Note: the PDK is modified. The flow below ran on ASAP7 with modified .lib files, in which the cells' delays, pin capacitances and power were randomly rescaled. The results are therefore not those of the original ASAP7. The other PDK files (.lef, .gds, wire RC) are unchanged.

File: src/rtl/binary_to_bcd_sevenseg_if.sv
// Conversion request / result bundle between a binary source and the BCD 7-segment converter.
interface binary_to_bcd_sevenseg_if #(
  parameter int DIGITS = 4,
  parameter int WIDTH  = 14
);
  logic                  start;
  logic [WIDTH-1:0]      binin;
  logic                  busy;
  logic                  valid;
  logic                  overflow;
  logic [4*DIGITS-1:0]   bcdout;
  logic [7*DIGITS-1:0]   segments;

  modport master (
    output start, binin,
    input  busy, valid, overflow, bcdout, segments
  );

  modport slave (
    input  start, binin,
    output busy, valid, overflow, bcdout, segments
  );
endinterface

File: src/rtl/binary_to_bcd_sevenseg.sv
// Sequential double-dabble binary to BCD converter with registered active-low 7-segment outputs.
// One shift/add-3 step per clock; results land WIDTH+1 cycles after an accepted start.
module binary_to_bcd_sevenseg #(
  parameter int DIGITS        = 4,
  parameter int WIDTH         = 14,
  parameter int BLANK_LEADING = 0
) (
  input  logic                     clock,
  input  logic                     reset,
  binary_to_bcd_sevenseg_if.slave  bus
);
  localparam int BW = 4 * DIGITS;
  localparam int SW = 7 * DIGITS;
  localparam int CW = $clog2(WIDTH + 1);

  function automatic longint unsigned pow10(input int n);
    longint unsigned r;
    r = 1;
    for (int i = 0; i < n; i++) r = r * 10;
    return r;
  endfunction

  localparam longint unsigned MAXV = pow10(DIGITS) - 1;

  generate
    if ((64'd1 << WIDTH) < pow10(DIGITS)) begin : g_width_too_small
      $error("binary_to_bcd_sevenseg: WIDTH too small to cover DIGITS decimal digits");
    end
  endgenerate

  function automatic logic [6:0] decode(input logic [3:0] d);
    case (d)
      4'd0:    decode = 7'b1000000;
      4'd1:    decode = 7'b1111001;
      4'd2:    decode = 7'b0100100;
      4'd3:    decode = 7'b0110000;
      4'd4:    decode = 7'b0011001;
      4'd5:    decode = 7'b0010010;
      4'd6:    decode = 7'b0000010;
      4'd7:    decode = 7'b1111000;
      4'd8:    decode = 7'b0000000;
      4'd9:    decode = 7'b0010000;
      default: decode = 7'b1111111;
    endcase
  endfunction

  // Walk from the top digit down; a digit is blanked while every digit above it is zero.
  function automatic logic [SW-1:0] segs_of(input logic [BW-1:0] bcd);
    logic            lead;
    logic [SW-1:0]   s;
    lead = 1'b1;
    s    = '0;
    for (int i = DIGITS - 1; i >= 0; i--) begin
      lead = lead && (bcd[4*i +: 4] == 4'd0);
      if ((BLANK_LEADING != 0) && lead && (i > 0))
        s[7*i +: 7] = 7'b1111111;
      else
        s[7*i +: 7] = decode(bcd[4*i +: 4]);
    end
    return s;
  endfunction

  typedef enum logic [1:0] {IDLE, SHIFT, LOAD} state_t;

  state_t             state, state_next;
  logic [WIDTH-1:0]   shiftreg;
  logic [BW-1:0]      scratch;
  logic [BW-1:0]      adj;
  logic [CW-1:0]      step;
  logic               ovf_pend;
  logic               valid_q;
  logic               ovf_q;
  logic [BW-1:0]      bcd_q;
  logic [SW-1:0]      seg_q;

  always_ff @(posedge clock or posedge reset) begin
    if (reset) state <= IDLE;
    else       state <= state_next;
  end

  always_comb begin
    state_next = state;
    case (state)
      IDLE:    if (bus.start) state_next = SHIFT;
      SHIFT:   if (step == CW'(1)) state_next = LOAD;
      LOAD:    state_next = IDLE;
      default: state_next = IDLE;
    endcase
  end

  always_comb begin
    adj = scratch;
    for (int i = 0; i < DIGITS; i++)
      if (scratch[4*i +: 4] >= 4'd5) adj[4*i +: 4] = scratch[4*i +: 4] + 4'd3;
  end

  always_ff @(posedge clock or posedge reset) begin
    if (reset) begin
      shiftreg <= '0;
      scratch  <= '0;
      step     <= '0;
      ovf_pend <= 1'b0;
      valid_q  <= 1'b0;
      ovf_q    <= 1'b0;
      bcd_q    <= '0;
      seg_q    <= segs_of('0);
    end else begin
      valid_q <= 1'b0;
      case (state)
        IDLE: begin
          if (bus.start) begin
            shiftreg <= bus.binin;
            scratch  <= '0;
            step     <= CW'(WIDTH);
            ovf_pend <= (64'(bus.binin) > MAXV);
          end
        end
        SHIFT: begin
          // The top scratch bit falls off here; out-of-range inputs are already flagged.
          {scratch, shiftreg} <= {adj[BW-2:0], shiftreg, 1'b0};
          step <= step - CW'(1);
        end
        LOAD: begin
          valid_q <= 1'b1;
          if (ovf_pend) begin
            bcd_q <= {DIGITS{4'h9}};
            ovf_q <= 1'b1;
            seg_q <= {DIGITS{7'b0111111}};
          end else begin
            bcd_q <= scratch;
            ovf_q <= 1'b0;
            seg_q <= segs_of(scratch);
          end
        end
        default: ;
      endcase
    end
  end

  // The valid cycle still counts as busy so the next start lines up with valid falling.
  assign bus.busy     = (state != IDLE) || valid_q;
  assign bus.valid    = valid_q;
  assign bus.overflow = ovf_q;
  assign bus.bcdout   = bcd_q;
  assign bus.segments = seg_q;
endmodule

File: src/flat_wrapper.sv
// flat-port wrapper written by rule: the top's interface ports become plain ports
module binary_to_bcd_sevenseg_flat 
#(
  parameter int DIGITS        = 4,
  parameter int WIDTH         = 14,
  parameter int BLANK_LEADING = 0
)
  (clock, reset, bus_start, bus_binin, bus_busy, bus_valid, bus_overflow, bus_bcdout, bus_segments);
  binary_to_bcd_sevenseg_if #(.DIGITS(DIGITS), .WIDTH(WIDTH)) bus_i ();
  input  logic clock;
  input  logic reset;
  input wire logic [$bits(bus_i.start)-1:0] bus_start;
  input wire logic [$bits(bus_i.binin)-1:0] bus_binin;
  output wire logic [$bits(bus_i.busy)-1:0] bus_busy;
  output wire logic [$bits(bus_i.valid)-1:0] bus_valid;
  output wire logic [$bits(bus_i.overflow)-1:0] bus_overflow;
  output wire logic [$bits(bus_i.bcdout)-1:0] bus_bcdout;
  output wire logic [$bits(bus_i.segments)-1:0] bus_segments;
  assign bus_i.start = bus_start;
  assign bus_i.binin = bus_binin;
  assign bus_busy = bus_i.busy;
  assign bus_valid = bus_i.valid;
  assign bus_overflow = bus_i.overflow;
  assign bus_bcdout = bus_i.bcdout;
  assign bus_segments = bus_i.segments;
  binary_to_bcd_sevenseg #(.DIGITS(DIGITS), .WIDTH(WIDTH), .BLANK_LEADING(BLANK_LEADING)) u_core (.clock(clock), .reset(reset), .bus(bus_i));
endmodule
File: config.mk
export PLATFORM = asap7
export DESIGN_NAME = binary_to_bcd_sevenseg_flat
export DESIGN_NICKNAME = d
export VERILOG_FILES = /design/src/rtl/binary_to_bcd_sevenseg_if.sv /design/src/rtl/binary_to_bcd_sevenseg.sv /design/src/flat_wrapper.sv
export SDC_FILE = /design/constraint.sdc
export NUM_CORES = 1
export LEC_CHECK = 0
export BUFFER_PORTS_ARGS = -buffer_cell BUFx2_ASAP7_75t_R
export CAP_MARGIN = 15
export CORE_ASPECT_RATIO = 0.6
export CORE_MARGIN = 1.5
export CORE_UTILIZATION = 35
export CORNER = TC
export CTS_BUF_LIST = BUFx8_ASAP7_75t_R
export DETAILED_ROUTE_END_ITERATION = 12
export GPL_TIMING_DRIVEN = 0
export PLACE_DENSITY = 0.6
export SLEW_MARGIN = 40
export SYNTH_ARGS = -nofsm -noshare
export SYNTH_HDL_FRONTEND = slang
export SYNTH_SLANG_ARGS = --single-unit
export TC_NLDM_LIB_FILES = /design/modified/asap7sc7p5t_AO_RVT_TT_nldm_211120.lib /design/modified/asap7sc7p5t_INVBUF_RVT_TT_nldm_220122.lib /design/modified/asap7sc7p5t_OA_RVT_TT_nldm_211120.lib /design/modified/asap7sc7p5t_SIMPLE_RVT_TT_nldm_211120.lib /design/modified/asap7sc7p5t_SEQ_RVT_TT_nldm_220123.lib
File: constraint.sdc
# times in ps, capacitances in fF
create_clock -name clock -period 265 [get_ports clock]
set_clock_uncertainty 10 [all_clocks]
set_input_delay 13.25 -clock clock [delete_from_list [all_inputs] [get_ports clock]]
set_output_delay 13.25 -clock clock [all_outputs]
set_load 1 [all_outputs]
File: asap7_excerpts/config.mk
# Excerpt of asap7/config.mk
# The design's config.mk overrides what is set with ?=.
export DONT_USE_CELLS          = *x1p*_ASAP7* *xp*_ASAP7*
export DONT_USE_CELLS          += SDF* ICG*
export IO_PLACER_H             ?= M4
export IO_PLACER_V             ?= M5
export PLACE_DENSITY ?= 0.60
export MIN_ROUTING_LAYER       ?= M2
export MIN_CLK_ROUTING_LAYER   ?= M4
export MAX_ROUTING_LAYER       ?= M7
File: asap7_excerpts/tech.lef
# Excerpt of asap7/lef/asap7_tech_1x_201209.lef
LAYER M2
  TYPE ROUTING ;
  DIRECTION HORIZONTAL ;
  WIDTH 0.018 ;
  PITCH 0.045 0.036 ;
END M2
LAYER M3
  TYPE ROUTING ;
  DIRECTION VERTICAL ;
  PITCH 0.036 ;
  WIDTH 0.018 ;
END M3
LAYER M4
  TYPE ROUTING ;
  DIRECTION HORIZONTAL ;
  PITCH 0.048 ;
  WIDTH 0.024 ;
END M4
LAYER M5
  TYPE ROUTING ;
  DIRECTION VERTICAL ;
  PITCH 0.048 ;
  WIDTH 0.024 ;
END M5
LAYER M6
  TYPE ROUTING ;
  DIRECTION HORIZONTAL ;
  PITCH 0.064 ;
  WIDTH 0.032 ;
END M6
LAYER M7
  TYPE ROUTING ;
  DIRECTION VERTICAL ;
  PITCH 0.064 ;
  WIDTH 0.032 ;
  TYPE ROUTING ;
  DIRECTION VERTICAL ;
END M7
# Excerpt of asap7/lef/asap7sc7p5t_28_R_1x_220121a.lef
SITE asap7sc7p5t
  CLASS CORE ;
  SIZE 0.054 BY 0.270 ;
END asap7sc7p5t
File: asap7_excerpts/setRC.tcl
# Excerpt of asap7/setRC.tcl
# kohm/um and fF/um, for estimates until the routed wires are extracted.
set_layer_rc -layer M2 -resistance 4.62311E-02 -capacitance 1.84542E-01
set_layer_rc -layer M3 -resistance 3.63251E-02 -capacitance 1.53955E-01
set_layer_rc -layer M4 -resistance 2.03083E-02 -capacitance 1.89434E-01
set_layer_rc -layer M5 -resistance 1.93005E-02 -capacitance 1.71593E-01
set_layer_rc -layer M6 -resistance 1.18619E-02 -capacitance 1.76146E-01
set_layer_rc -layer M7 -resistance 1.25311E-02 -capacitance 1.47030E-01
set_wire_rc -signal -resistance 3.23151E-02 -capacitance 1.73323E-01
set_wire_rc -clock -resistance 5.13971E-02 -capacitance 1.44549E-01
File: asap7_excerpts/modified/cells.lib
/* modified .lib (not the original values) */
/* Excerpt of the modified library that the flow read. Cells: for some kinds of gate, the type with
   the most instances after synthesis. Some cells of the worst setup path after layout are included.
   Some of that path's arcs have their delay table, with only the index points near the path's slews
   and loads. Where several tables fit an arc's edges, the slowest sets its delay; tables that set
   no delay on this path are left out. The other tables are samples, cut to their first index
   points. All files have the units and conditions of the first. Other cells, attributes and tables
   are omitted. */
/* /design/modified/asap7sc7p5t_AO_RVT_TT_nldm_211120.lib (modified) */
library (asap7sc7p5t_AO_RVT_TT_nldm_211120) {
  delay_model : table_lookup;
  capacitive_load_unit (1,ff);
  leakage_power_unit : "1pW";
  time_unit : "1ps";
  voltage_unit : "1V";
  nom_voltage : 0.7;
  lu_table_template (delay_template_7x7_x1) {
    variable_1 : input_net_transition;
    variable_2 : total_output_net_capacitance;
  }
  power_lut_template (power_template_7x7_x1) {
    variable_1 : input_transition_time;
    variable_2 : total_output_net_capacitance;
  }
  cell (AO21x1_ASAP7_75t_R) {
    area : 0.08748;
    leakage_power () {
      value : 202.626;
    }
    pin (Y) {
      direction : output;
      function : "(A1 * A2) + (B)";
      internal_power () {
        related_pin : "B";
        when : "(!A1 * !A2)";
        rise_power (power_template_7x7_x1) {
          index_1 ("5, 10, 20");
          index_2 ("0.72, 1.44");
          values ( \
            "0.153629, 0.159792", \
            "0.147306, 0.15312", \
            "0.141111, 0.146011" \
          );
        }
      }
    }
    pin (A1) {
      direction : input;
      capacitance : 0.511543;
      rise_capacitance : 0.511543;
      fall_capacitance : 0.503681;
    }
    pin (A2) {
      direction : input;
      capacitance : 0.524418;
      rise_capacitance : 0.524418;
      fall_capacitance : 0.524041;
    }
    pin (B) {
      direction : input;
      capacitance : 0.525078;
      rise_capacitance : 0.519349;
      fall_capacitance : 0.525078;
    }
  }
  cell (AO22x2_ASAP7_75t_R) {
    area : 0.1458;
    pin (Y) {
      direction : output;
      function : "(A1 * A2) + (B1 * B2)";
      timing () {
        related_pin : "B1";
        timing_sense : positive_unate;
        timing_type : combinational;
        when : "(!A1 * A2 * B2)";
        cell_rise (delay_template_7x7_x1) {
          index_1 ("20, 40");
          index_2 ("1.44, 2.88");
          values ( \
            "21.7653, 25.0932", \
            "25.2066, 28.5985" \
          );
        }
      }
    }
    pin (A1) {
      direction : input;
      capacitance : 0.469378;
      rise_capacitance : 0.469378;
      fall_capacitance : 0.468416;
    }
    pin (A2) {
      direction : input;
      capacitance : 0.513984;
      rise_capacitance : 0.507947;
      fall_capacitance : 0.513984;
    }
    pin (B1) {
      direction : input;
      capacitance : 0.50242;
      rise_capacitance : 0.50242;
      fall_capacitance : 0.494724;
    }
    pin (B2) {
      direction : input;
      capacitance : 0.5381;
      rise_capacitance : 0.538072;
      fall_capacitance : 0.5381;
    }
  }
}
/* /design/modified/asap7sc7p5t_INVBUF_RVT_TT_nldm_220122.lib (modified) */
library (asap7sc7p5t_INVBUF_RVT_TT_nldm_211120) {
  lu_table_template (delay_template_7x7_x1) {
    variable_1 : input_net_transition;
    variable_2 : total_output_net_capacitance;
  }
  power_lut_template (power_template_7x7_x1) {
    variable_1 : input_transition_time;
    variable_2 : total_output_net_capacitance;
  }
  cell (BUFx2_ASAP7_75t_R) {
    area : 0.0729;
    leakage_power () {
      value : 290.587;
    }
    pin (Y) {
      direction : output;
      function : "A";
      timing () {
        related_pin : "A";
        timing_sense : positive_unate;
        timing_type : combinational;
        cell_rise (delay_template_7x7_x1) {
          index_1 ("20, 40, 80");
          index_2 ("11.52, 23.04");
          values ( \
            "24.1023, 36.9135", \
            "27.2591, 40.0373", \
            "31.4894, 44.2978" \
          );
        }
      }
    }
    pin (A) {
      direction : input;
      capacitance : 0.550307;
      rise_capacitance : 0.550307;
      fall_capacitance : 0.550257;
    }
  }
  cell (INVx1_ASAP7_75t_R) {
    area : 0.04374;
    leakage_power () {
      value : 134.036;
    }
    pin (Y) {
      direction : output;
      function : "!A";
      timing () {
        related_pin : "A";
        timing_sense : negative_unate;
        timing_type : combinational;
        cell_rise (delay_template_7x7_x1) {
          index_1 ("40, 80");
          index_2 ("2.88, 5.76");
          values ( \
            "20.0476, 28.3729", \
            "27.5059, 38.5669" \
          );
        }
      }
      internal_power () {
        related_pin : "A";
        rise_power (power_template_7x7_x1) {
          index_1 ("5, 10");
          index_2 ("0.72, 1.44");
          values ( \
            "0.154402, 0.158441", \
            "0.147621, 0.151432" \
          );
        }
      }
    }
    pin (A) {
      direction : input;
      capacitance : 0.706718;
      rise_capacitance : 0.706718;
      fall_capacitance : 0.706398;
    }
  }
}
/* /design/modified/asap7sc7p5t_OA_RVT_TT_nldm_211120.lib (modified) */
library (asap7sc7p5t_OA_RVT_TT_nldm_211120) {
  lu_table_template (delay_template_7x7_x1) {
    variable_1 : input_net_transition;
    variable_2 : total_output_net_capacitance;
  }
  cell (OA21x2_ASAP7_75t_R) {
    area : 0.10206;
    leakage_power () {
      value : 327.192;
    }
    pin (Y) {
      direction : output;
      function : "(A1 * B) + (A2 * B)";
      timing () {
        related_pin : "A1";
        timing_sense : positive_unate;
        timing_type : combinational;
        cell_rise (delay_template_7x7_x1) {
          index_1 ("5, 10, 20");
          index_2 ("1.44, 2.88, 5.76");
          values ( \
            "18.3004, 21.5, 27.0536", \
            "19.6199, 22.8174, 28.3641", \
            "22.4919, 25.6409, 31.1973" \
          );
        }
      }
    }
    pin (A1) {
      direction : input;
      capacitance : 0.515856;
      rise_capacitance : 0.508845;
      fall_capacitance : 0.515856;
    }
    pin (A2) {
      direction : input;
      capacitance : 0.543949;
      rise_capacitance : 0.543049;
      fall_capacitance : 0.543949;
    }
    pin (B) {
      direction : input;
      capacitance : 0.532568;
      rise_capacitance : 0.532568;
      fall_capacitance : 0.525553;
    }
  }
}
/* /design/modified/asap7sc7p5t_SIMPLE_RVT_TT_nldm_211120.lib (modified) */
library (asap7sc7p5t_SIMPLE_RVT_TT_nldm_211120) {
  lu_table_template (delay_template_7x7_x1) {
    variable_1 : input_net_transition;
    variable_2 : total_output_net_capacitance;
  }
  cell (AND3x1_ASAP7_75t_R) {
    area : 0.08748;
    leakage_power () {
      value : 213.611;
    }
    pin (Y) {
      direction : output;
      function : "(A * B * C)";
      timing () {
        related_pin : "B";
        timing_sense : positive_unate;
        timing_type : combinational;
        cell_rise (delay_template_7x7_x1) {
          index_1 ("10, 20, 40, 80");
          index_2 ("5.76, 11.52, 23.04");
          values ( \
            "34.5889, 51.7372, 85.818", \
            "36.2533, 53.4082, 87.4838", \
            "39.3961, 56.558, 90.6472", \
            "44.0196, 61.3555, 95.4615" \
          );
        }
      }
    }
    pin (A) {
      direction : input;
      capacitance : 0.583857;
      rise_capacitance : 0.583211;
      fall_capacitance : 0.583857;
    }
    pin (B) {
      direction : input;
      capacitance : 0.547485;
      rise_capacitance : 0.547485;
      fall_capacitance : 0.53569;
    }
    pin (C) {
      direction : input;
      capacitance : 0.546767;
      rise_capacitance : 0.546767;
      fall_capacitance : 0.533884;
    }
  }
  cell (MAJx2_ASAP7_75t_R) {
    area : 0.13122;
    leakage_power () {
      value : 509.3;
    }
    pin (Y) {
      direction : output;
      function : "(A * B) + (A * C) + (B * C)";
      timing () {
        related_pin : "A";
        timing_sense : positive_unate;
        timing_type : combinational;
        cell_rise (delay_template_7x7_x1) {
          index_1 ("5, 10, 20");
          index_2 ("1.44, 2.88");
          values ( \
            "12.2116, 14.3786", \
            "13.0429, 15.2055", \
            "14.8657, 17.0199" \
          );
        }
      }
    }
    pin (A) {
      direction : input;
      capacitance : 0.675308;
      rise_capacitance : 0.674897;
      fall_capacitance : 0.675308;
    }
    pin (B) {
      direction : input;
      capacitance : 1.27431;
      rise_capacitance : 1.26421;
      fall_capacitance : 1.27431;
    }
    pin (C) {
      direction : input;
      capacitance : 1.08368;
      rise_capacitance : 1.08368;
      fall_capacitance : 1.08274;
    }
  }
  cell (NAND2x1_ASAP7_75t_R) {
    area : 0.08748;
    leakage_power () {
      value : 119.519;
    }
    pin (Y) {
      direction : output;
      function : "(!A) + (!B)";
      timing () {
        related_pin : "A";
        timing_sense : negative_unate;
        timing_type : combinational;
        cell_rise (delay_template_7x7_x1) {
          index_1 ("5, 10, 20");
          index_2 ("0.72, 1.44");
          values ( \
            "6.84889, 8.80526", \
            "7.98105, 10.0016", \
            "10.3955, 12.378" \
          );
        }
      }
    }
    pin (A) {
      direction : input;
      capacitance : 1.02979;
      rise_capacitance : 1.02979;
      fall_capacitance : 0.99213;
    }
    pin (B) {
      direction : input;
      capacitance : 1.02994;
      rise_capacitance : 1.0284;
      fall_capacitance : 1.02994;
    }
  }
  cell (NOR2x1_ASAP7_75t_R) {
    area : 0.08748;
    leakage_power () {
      value : 123.915;
    }
    pin (Y) {
      direction : output;
      function : "(!A * !B)";
      timing () {
        related_pin : "A";
        timing_sense : negative_unate;
        timing_type : combinational;
        cell_rise (delay_template_7x7_x1) {
          index_1 ("5, 10, 20");
          index_2 ("0.72, 1.44");
          values ( \
            "6.7422, 8.78036", \
            "7.83449, 9.88874", \
            "9.56874, 11.8546" \
          );
        }
      }
    }
    pin (A) {
      direction : input;
      capacitance : 0.86117;
      rise_capacitance : 0.828819;
      fall_capacitance : 0.86117;
    }
    pin (B) {
      direction : input;
      capacitance : 0.874775;
      rise_capacitance : 0.874775;
      fall_capacitance : 0.872651;
    }
  }
  cell (OR2x2_ASAP7_75t_R) {
    area : 0.08748;
    leakage_power () {
      value : 322.9;
    }
    pin (Y) {
      direction : output;
      function : "(A) + (B)";
      timing () {
        related_pin : "A";
        timing_sense : positive_unate;
        timing_type : combinational;
        cell_rise (delay_template_7x7_x1) {
          index_1 ("5, 10, 20");
          index_2 ("1.44, 2.88, 5.76");
          values ( \
            "14.5783, 17.2365, 21.9918", \
            "15.9683, 18.6391, 23.3966", \
            "18.6216, 21.2579, 26.0134" \
          );
        }
      }
    }
    pin (A) {
      direction : input;
      capacitance : 0.450978;
      rise_capacitance : 0.440958;
      fall_capacitance : 0.450978;
    }
    pin (B) {
      direction : input;
      capacitance : 0.46348;
      rise_capacitance : 0.46348;
      fall_capacitance : 0.462408;
    }
  }
  cell (TIEHIx1_ASAP7_75t_R) {
    area : 0.04374;
    leakage_power () {
      value : 1.31525;
    }
    pin (H) {
      direction : output;
      function : "1";
    }
  }
  cell (XNOR2x2_ASAP7_75t_R) {
    area : 0.16038;
    leakage_power () {
      value : 499.093;
    }
    pin (Y) {
      direction : output;
      function : "(A * B) + (!A * !B)";
      timing () {
        related_pin : "A";
        timing_sense : positive_unate;
        timing_type : combinational;
        when : "B";
        cell_rise (delay_template_7x7_x1) {
          index_1 ("5, 10");
          index_2 ("1.44, 2.88, 5.76");
          values ( \
            "20.5566, 24.0258, 29.9835", \
            "21.6404, 25.1092, 31.0681" \
          );
        }
      }
    }
    pin (A) {
      direction : input;
      capacitance : 0.855936;
      rise_capacitance : 0.852186;
      fall_capacitance : 0.855936;
    }
    pin (B) {
      direction : input;
      capacitance : 0.827506;
      rise_capacitance : 0.827506;
      fall_capacitance : 0.735478;
    }
  }
}
/* /design/modified/asap7sc7p5t_SEQ_RVT_TT_nldm_220123.lib (modified) */
library (asap7sc7p5t_SEQ_RVT_TT_nldm_220123) {
  lu_table_template (delay_template_7x7) {
    variable_1 : input_net_transition;
    variable_2 : total_output_net_capacitance;
  }
  power_lut_template (passive_power_template_7x1) {
    variable_1 : input_transition_time;
  }
  cell (DFFASRHQNx1_ASAP7_75t_R) {
    area : 0.37908;
    leakage_power () {
      value : 401.091;
    }
    pin (QN) {
      direction : output;
      function : "IQN";
      timing () {
        related_pin : "CLK";
        timing_sense : non_unate;
        timing_type : rising_edge;
        cell_fall (delay_template_7x7) {
          index_1 ("5, 10");
          index_2 ("5.76, 11.52");
          values ( \
            "59.6775, 75.6724", \
            "60.9571, 76.9556" \
          );
        }
      }
    }
    pin (CLK) {
      direction : input;
      capacitance : 0.416609;
      rise_capacitance : 0.416609;
      fall_capacitance : 0.414986;
      internal_power () {
        when : "(!D * !RESETN * !SETN * !QN)";
        rise_power (passive_power_template_7x1) {
          index_1 ("5, 10");
          values ( \
            "0.37382, 0.369751" \
          );
        }
      }
    }
    pin (D) {
      direction : input;
      capacitance : 0.505511;
      rise_capacitance : 0.505511;
      fall_capacitance : 0.50288;
    }
    pin (RESETN) {
      direction : input;
      capacitance : 0.665811;
      rise_capacitance : 0.665811;
      fall_capacitance : 0.663592;
    }
    pin (SETN) {
      direction : input;
      capacitance : 0.971505;
      rise_capacitance : 0.969516;
      fall_capacitance : 0.971505;
    }
    ff (IQN,IQNN) {
      clear : "!SETN";
      clocked_on : "CLK";
      next_state : "!D";
      preset : "!RESETN";
    }
  }
}
# results with the modified .lib
Word-level counts from Yosys, hierarchy flattened
Memory sizes are Yosys's and may differ from the RTL's. Index checks and enable logic that the tools add are counted.

Flip-flop bits (word level): 83. Latch bits: 0. RAM bits: 0. ROM bits: 448. Input port bits: 17. Output and inout bits: 47. Word-level logic and storage cells: 52. Memories: 4.

Memories: (no name shown) (words 16, bits a word 7, rd ports 1, clocked after memory_dff 0, write ports 0, line binary_to_bcd_sevenseg.sv:32) `case (d)`; (no name shown) (words 16, bits a word 7, rd ports 1, clocked after memory_dff 0, write ports 0, line binary_to_bcd_sevenseg.sv:32); (no name shown) (words 16, bits a word 7, rd ports 1, clocked after memory_dff 0, write ports 0, line binary_to_bcd_sevenseg.sv:32); (no name shown) (words 16, bits a word 7, rd ports 1, clocked after memory_dff 0, write ports 0, line binary_to_bcd_sevenseg.sv:32).

$add $sub $neg: 5. Multipliers: 0. Divide/modulo/power cells: 0. $lt $le $gt $ge: 5. Equal/unequal tests: 5. Shifts and indexed selects: 0. Multiplexer cells: 17. Bitwise logic cells: 0. Reduce and logical (&&, ||, !) cells: 7.

Operators with widths (number): 16-bit 2-to-1 mux (2); 16-bit one-hot mux with 2 select lines (1); 28-bit 2-to-1 mux (1); 14-bit one-hot mux with 2 select lines (1); 4-bit by 3-bit greater-or-equal comparator with 1-bit output (second input constant) (4); 4-bit 2-to-1 mux (4); 14-bit > comparator (second input constant) (1); 14-bit 2-to-1 mux (1); 4-bit by 2-bit adder with 4-bit output (second input constant) (3); 4-bit one-hot mux with 2 select lines (1); 2-bit AND reduction (3); 4-bit by 1-bit equality test with 1-bit output (second input constant) (1); 2-bit 2-to-1 mux (2); 2-bit one-hot mux with 2 select lines (1); 2-bit nonzero test (2); 4-bit by 1-bit subtractor with 4-bit output (second input constant) (1); 3-bit by 2-bit adder with 3-bit output (second input constant) (1); 3-bit 2-to-1 mux (1); 2-bit by 1-bit equality test with 1-bit output (second input constant) (1); 2-bit equality test (second input constant) (1); 2-bit zero test (1); 1-bit 2-to-1 mux (2); 2-bit by 1-bit != test with 1-bit output (second input constant) (1); 2-bit != test (second input constant) (1); 1-bit logical OR (1).

Depth between registers and ports, before layout
Depth in word-level cells: 3. Gate-level depth with buffers: 6. Gate-level depth less buffers: 5.

Worst setup path after synthesis
No wires, ideal clock.

Path kind: register to register. Start point: register u_core.state[1]. End point: register u_core.bcd_q[1], in the netlist u_core.bus.bcdout[1]. Library setup time: 13.8 ps. Arrival: 148.3 ps. Required time: 241.2 ps. Slack: 92.9 ps. Stages on the path, launching flop included: 5. Path buffers: 1. Period minus slack after synthesis: 172.1 ps. Cells stage by stage: DFFASRHQNx1 -> INVx1 -> AND3x1 -> BUFx2 -> AO22x2.

Word-level cells in the longest chain between the ends: 1.

RTL lines: start, declared (line binary_to_bcd_sevenseg.sv:65) `state_t state, state_next;`; start signal, assigned (line binary_to_bcd_sevenseg.sv:78) `else state <= state_next;`; 2-bit equality test (line binary_to_bcd_sevenseg.sv:109) `case (state)`; end signal, assigned (line binary_to_bcd_sevenseg.sv:126) `bcd_q <= {DIGITS{4'h9}};`; end signal, assigned (line binary_to_bcd_sevenseg.sv:130) `bcd_q <= scratch;`; end, declared (line binary_to_bcd_sevenseg.sv:73) `logic [BW-1:0] bcd_q;`.

Every way passes these cells. A chain may end at the register's enable or synchronous reset.

Worst setup path after layout
Ends and elaborated chain as after synthesis.

The excerpt's cells in the synthesized netlist
Cells by type: INVx1 (number 91, area 3.980 sq um); DFFASRHQNx1 (number 83, area 31.464 sq um); AO21x1 (number 44, area 3.849 sq um); BUFx2 (number 35, area 2.552 sq um); AND3x1 (number 22, area 1.925 sq um); OA21x2 (number 16, area 1.633 sq um); NAND2x1 (number 12, area 1.050 sq um); XNOR2x2 (number 10, area 1.604 sq um); OR2x2 (number 8, area 0.700 sq um); NOR2x1 (number 5, area 0.437 sq um); MAJx2 (number 4, area 0.525 sq um); AO22x2 (number 3, area 0.437 sq um); TIEHIx1 (number 1, area 0.044 sq um); types not in the excerpt (18) (number 127, area 15.455 sq um); total (number 461, area 65.654 sq um).

Cell delays on the worst setup path of the routed design
Extracted parasitics: loads include the wires, and delays are computed at the effective capacitance, not at the whole load.

Path kind: register to register. Clock arrival at the launching flip-flop: 29.5 ps.

Arc by arc: DFFASRHQNx1 (timing arc CLK -> QN, edges rise -> fall, input wire delay 0.0 ps, slew at the input 8.8 ps, fanout 7, output load 6.16 fF, cell delay 61.4 ps); INVx1 (timing arc A -> Y, edges fall -> rise, input wire delay 0.8 ps, slew at the input 45.1 ps, fanout 6, output load 5.09 fF, cell delay 27.4 ps); AND3x1 (timing arc B -> Y, edges rise -> rise, input wire delay 0.3 ps, slew at the input 38.5 ps, fanout 9, output load 6.77 fF, cell delay 41.7 ps); BUFx2 (timing arc A -> Y, edges rise -> rise, input wire delay 1.4 ps, slew at the input 50.5 ps, fanout 10, output load 11.94 fF, cell delay 27.6 ps); AO22x2 (timing arc B1 -> Y, edges rise -> rise, input wire delay 3.9 ps, slew at the input 35.5 ps, fanout 1, output load 0.98 fF, cell delay 23.3 ps).

Arrival: 217.5 ps. Required time: 271.0 ps. Slack: 53.5 ps.

# results with the modified .lib
==> out/summary.txt <==
Worst hold slack -> -0.401 ps
CTS Buf Count -> 9
Fill count -> 916
Post-synth top area share -> 47.9%
Actual slew at the worst max-slew pin -> 59.3 ps
Grt ovf -> 0
Post-synthesis sequential area ratio -> 47.9%
Setup violators final -> 0
Largest net degree at the start of global routing -> 38
Post-synthesis cell type count -> 31
Syn Inst Count -> 461
Dpl hpwl -> 1.11 mm
Yosys warnings -> 1
Fin. Hold Viols -> 3
Row count -> 38
Post-route ant nets -> 0
Power per cell area -> 30200 mW/mm^2
Drt wl/cell -> 2.15 um
Nets -> 641
Via density per instance -> 6.94
H-tree depth -> 3
Placement Setup Slack -> 58.1 ps
DRT Wirelength -> 1.51 mm
WL M2 -> 672 um
Initial Utilization -> 36.2%
Crit path DAT -> 218 ps
Worst Path Max Fanout -> 10
Die Y -> 13.6 um
Critical Path, Cell by Cell -> INVx1, AND3x1, BUFx2, AO22x2
Tcrit/Tclk final -> 79.8%
Via Count -> 4879
Critical path's slowest cell -> DFFASRHQNx1
Pre-antenna DRT Iters -> 4
RSZ-0062 raised after global routing -> false
WP buf/inv -> 2
Required time of the critical path -> 271 ps
M3 WL post-DR -> 629 um
Max IR drop VDD -> 6.16 mV
Crit path max-delay family -> flip-flops
Overall routing resource usage -> 6.58%
CTS tree -> done
CTS clock-pin slew for the worst setup and hold paths -> 9 ps
Fmax -> 4730 MHz
Skew-Pair Late Insertion Delay -> 30 ps
Outcome -> complete, but fails checks
Vias in the first global route -> 4309
Cts repair resizes -> 0
Max incr delay on CP -> 61 ps
Clk root buf -> BUFx8
Area growth syn-to-layout -> 20.2%
Worst min path class -> in -> async
Failing checks -> hold timing
Port Buf Inserts -> 63
DRC viols -> 0
Asr flop ratio synth -> 100%
Relative slew margins -> 81.5%
Synthesized area per cell -> 0.142 um^2
Diodes inserted -> 0
Final WS setup -> 53.5 ps
Area leader, netlist -> DFFASRHQNx1
Gpl congestion -> 0.568
First-pass GRT wire length -> 2.34 mm
Clk sinks -> 83
Fin util -> 43.6%
WS Path Type -> reg -> reg
Share of cells above drive strength 1 -> 31.4%
Clk buf depth -> 2
Tmin final -> 212 ps
Die ar. -> 281 um^2
Synthesized area -> 65.7 um^2
Initial DRC Count -> 174
Die X -> 20.7 um
Lkg Pwr -> 106 nW
I/O Pins -> 64
Slew Limit Fails -> 0
Synthesis-stage register bit count -> 83
Crit start category -> register
Most common flop cell mapped by yosys -> DFFASRHQNx1
Core area -> 181 um^2
Max-cap violations -> 0
Routed wl M4 -> 162 um
Synth top area cells -> DFFASRHQNx1 48%, INVx1 6.1%, AO21x1 5.9%
Crit. End Element -> register
==> final timing paths <==
path,startpoint,end,slack [ps],cells past startpoint
setup reg to reg,u_core.state[1]$_DFFE_PP0P_,u_core.bus.bcdout[1]$_DFFE_PP0P_,53,4
min in group clock,bus_binin[13],u_core.ovf_pend$_DFFE_PP0P_,2,3
max in group asynchronous,reset,u_core.bus.segments[27]$_DFFE_PP1P_,180,6
setup / recovery,u_core.state[1]$_DFFE_PP0P_,u_core.bus.bcdout[1]$_DFFE_PP0P_,53,4
hold reg to reg,u_core.shiftreg[10]$_DFFE_PP0P_,u_core.shiftreg[10]$_DFFE_PP0P_,32,1
hold / removal,reset,u_core.bus.bcdout[6]$_DFFE_PP0P_,-0.4,4
==> power breakdown <==
group / switching, mW / internal (mW)
Sequential: 0.119 / 0.788
Clock: 0.121 / 0.134
Combinational: 0.505 / 0.714
Total: 0.745 / 1.64
==> per-layer routing <==
metal	part of all wire, %	track usage [%]	up-vias
M1	-	-	1781
M2	44	17.3	2745
M3	42	10.9	309
M4	11	2.43	44
M5	3.1	1.81	0
M6	0	0	0
M7	0	0	-
==> stage by stage <==
stage / TNS [ps] / power, mW / cells / cell area [um^2]
6_report: 0 / 2.38 / 703 / 78.9
5_1_grt: 0 / 2.47 / 703 / 78.9
4_1_cts: 0 / 2.39 / 703 / 78.9
3_3_place_gp: -93.7 / 2.12 / 682 / 76.0
3_5_place_dp: 0 / 2.13 / 684 / 76.7
2_1_floorplan: 0 / 1.90 / 543 / 69.2
==> cell families (layout without fill, tap and decap cells) <==
family / Yosys count / in the layout / share of synthesized area [%]
buffers and inverters: 138 / 222 / 12.0
other: 1 / 83 / 0.0666
AOI/OAI and AO/OA: 149 / 149 / 25.9
and+or+nand+nor: 74 / 74 / 10.4
adders and majority gates: 4 / 4 / 0.799
DFF: 83 / 83 / 47.9
xor gates and xnor gates: 12 / 12 / 2.93
==> placed cells by master, fill, tap and decap left out, drive strengths merged <==
cell	n
OR5	1
TIEHI	83
OA21	16
BUF	126
XOR2	2
AOI21	7
MAJ	4
XNOR2	10
OAI21	12
OR3	6
OR4	4
AND3	22
DFFASRHQN	83
NAND3	1
AO32	14
AND4	8
OR2	8
NAND2	12
NOR2	5
AND2	7
OAI22	5
OA211	12
AO22	14
AO21	44
AOI22	25
INV	96
==> Yosys cell counts (3+ instances only) <==
cell type    number
AO22x2            3
NAND2x1          12
XNOR2x2          10
AOI22x1          25
AND3x1           22
OAI21x1          12
OA211x2          12
OA21x2           16
AO21x1           44
MAJx2             4
BUFx2            35
AND4x1            4
AND4x2            4
BUFx6f            5
OR4x1             4
NOR2x1            5
OR2x2             8
BUFx3             6
DFFASRHQNx1      83
OR3x1             6
AO32x1           14
AND2x2            7
OAI22x1           5
AO22x1           11
INVx1            91
AOI21x1           7
==> sequential cells by signal, indices dropped and copies added (netlist names) <==
signal / cells
u_core.state: 2
u_core.bus.overflow: 1
u_core.shiftreg: 14
u_core.scratch: 16
u_core.bus.valid: 1
u_core.ovf_pend: 1
u_core.step: 4
u_core.bus.segments: 28
u_core.bus.bcdout: 16
==> timing repair <==
item                      CTS  global route
setup buffers               0             0
hold buffers                5             0
hold endpoints to repair   22             0
==> tightest hold or removal path, cell delays in order <==
cell and delay (ps):
BUFx2 8, BUFx2 9, BUFx2 10, INVx3 16
==> final cells by class <==
type / instances / area [um^2] / share of cell area [%]
tap: 76 / 2.22 / 2.81
timing repair buffer: 70 / 5.60 / 7.09
clock buffer: 9 / 1.57 / 1.99
buffer: 47 / 3.92 / 4.97
tie: 83 / 3.63 / 4.60
clock inverter: 5 / 0.277 / 0.351
sequential: 83 / 31.5 / 39.9
multi-input combinational: 239 / 26.2 / 33.2
inverter: 91 / 4.01 / 5.08
(Power assumes the default switching activity.)
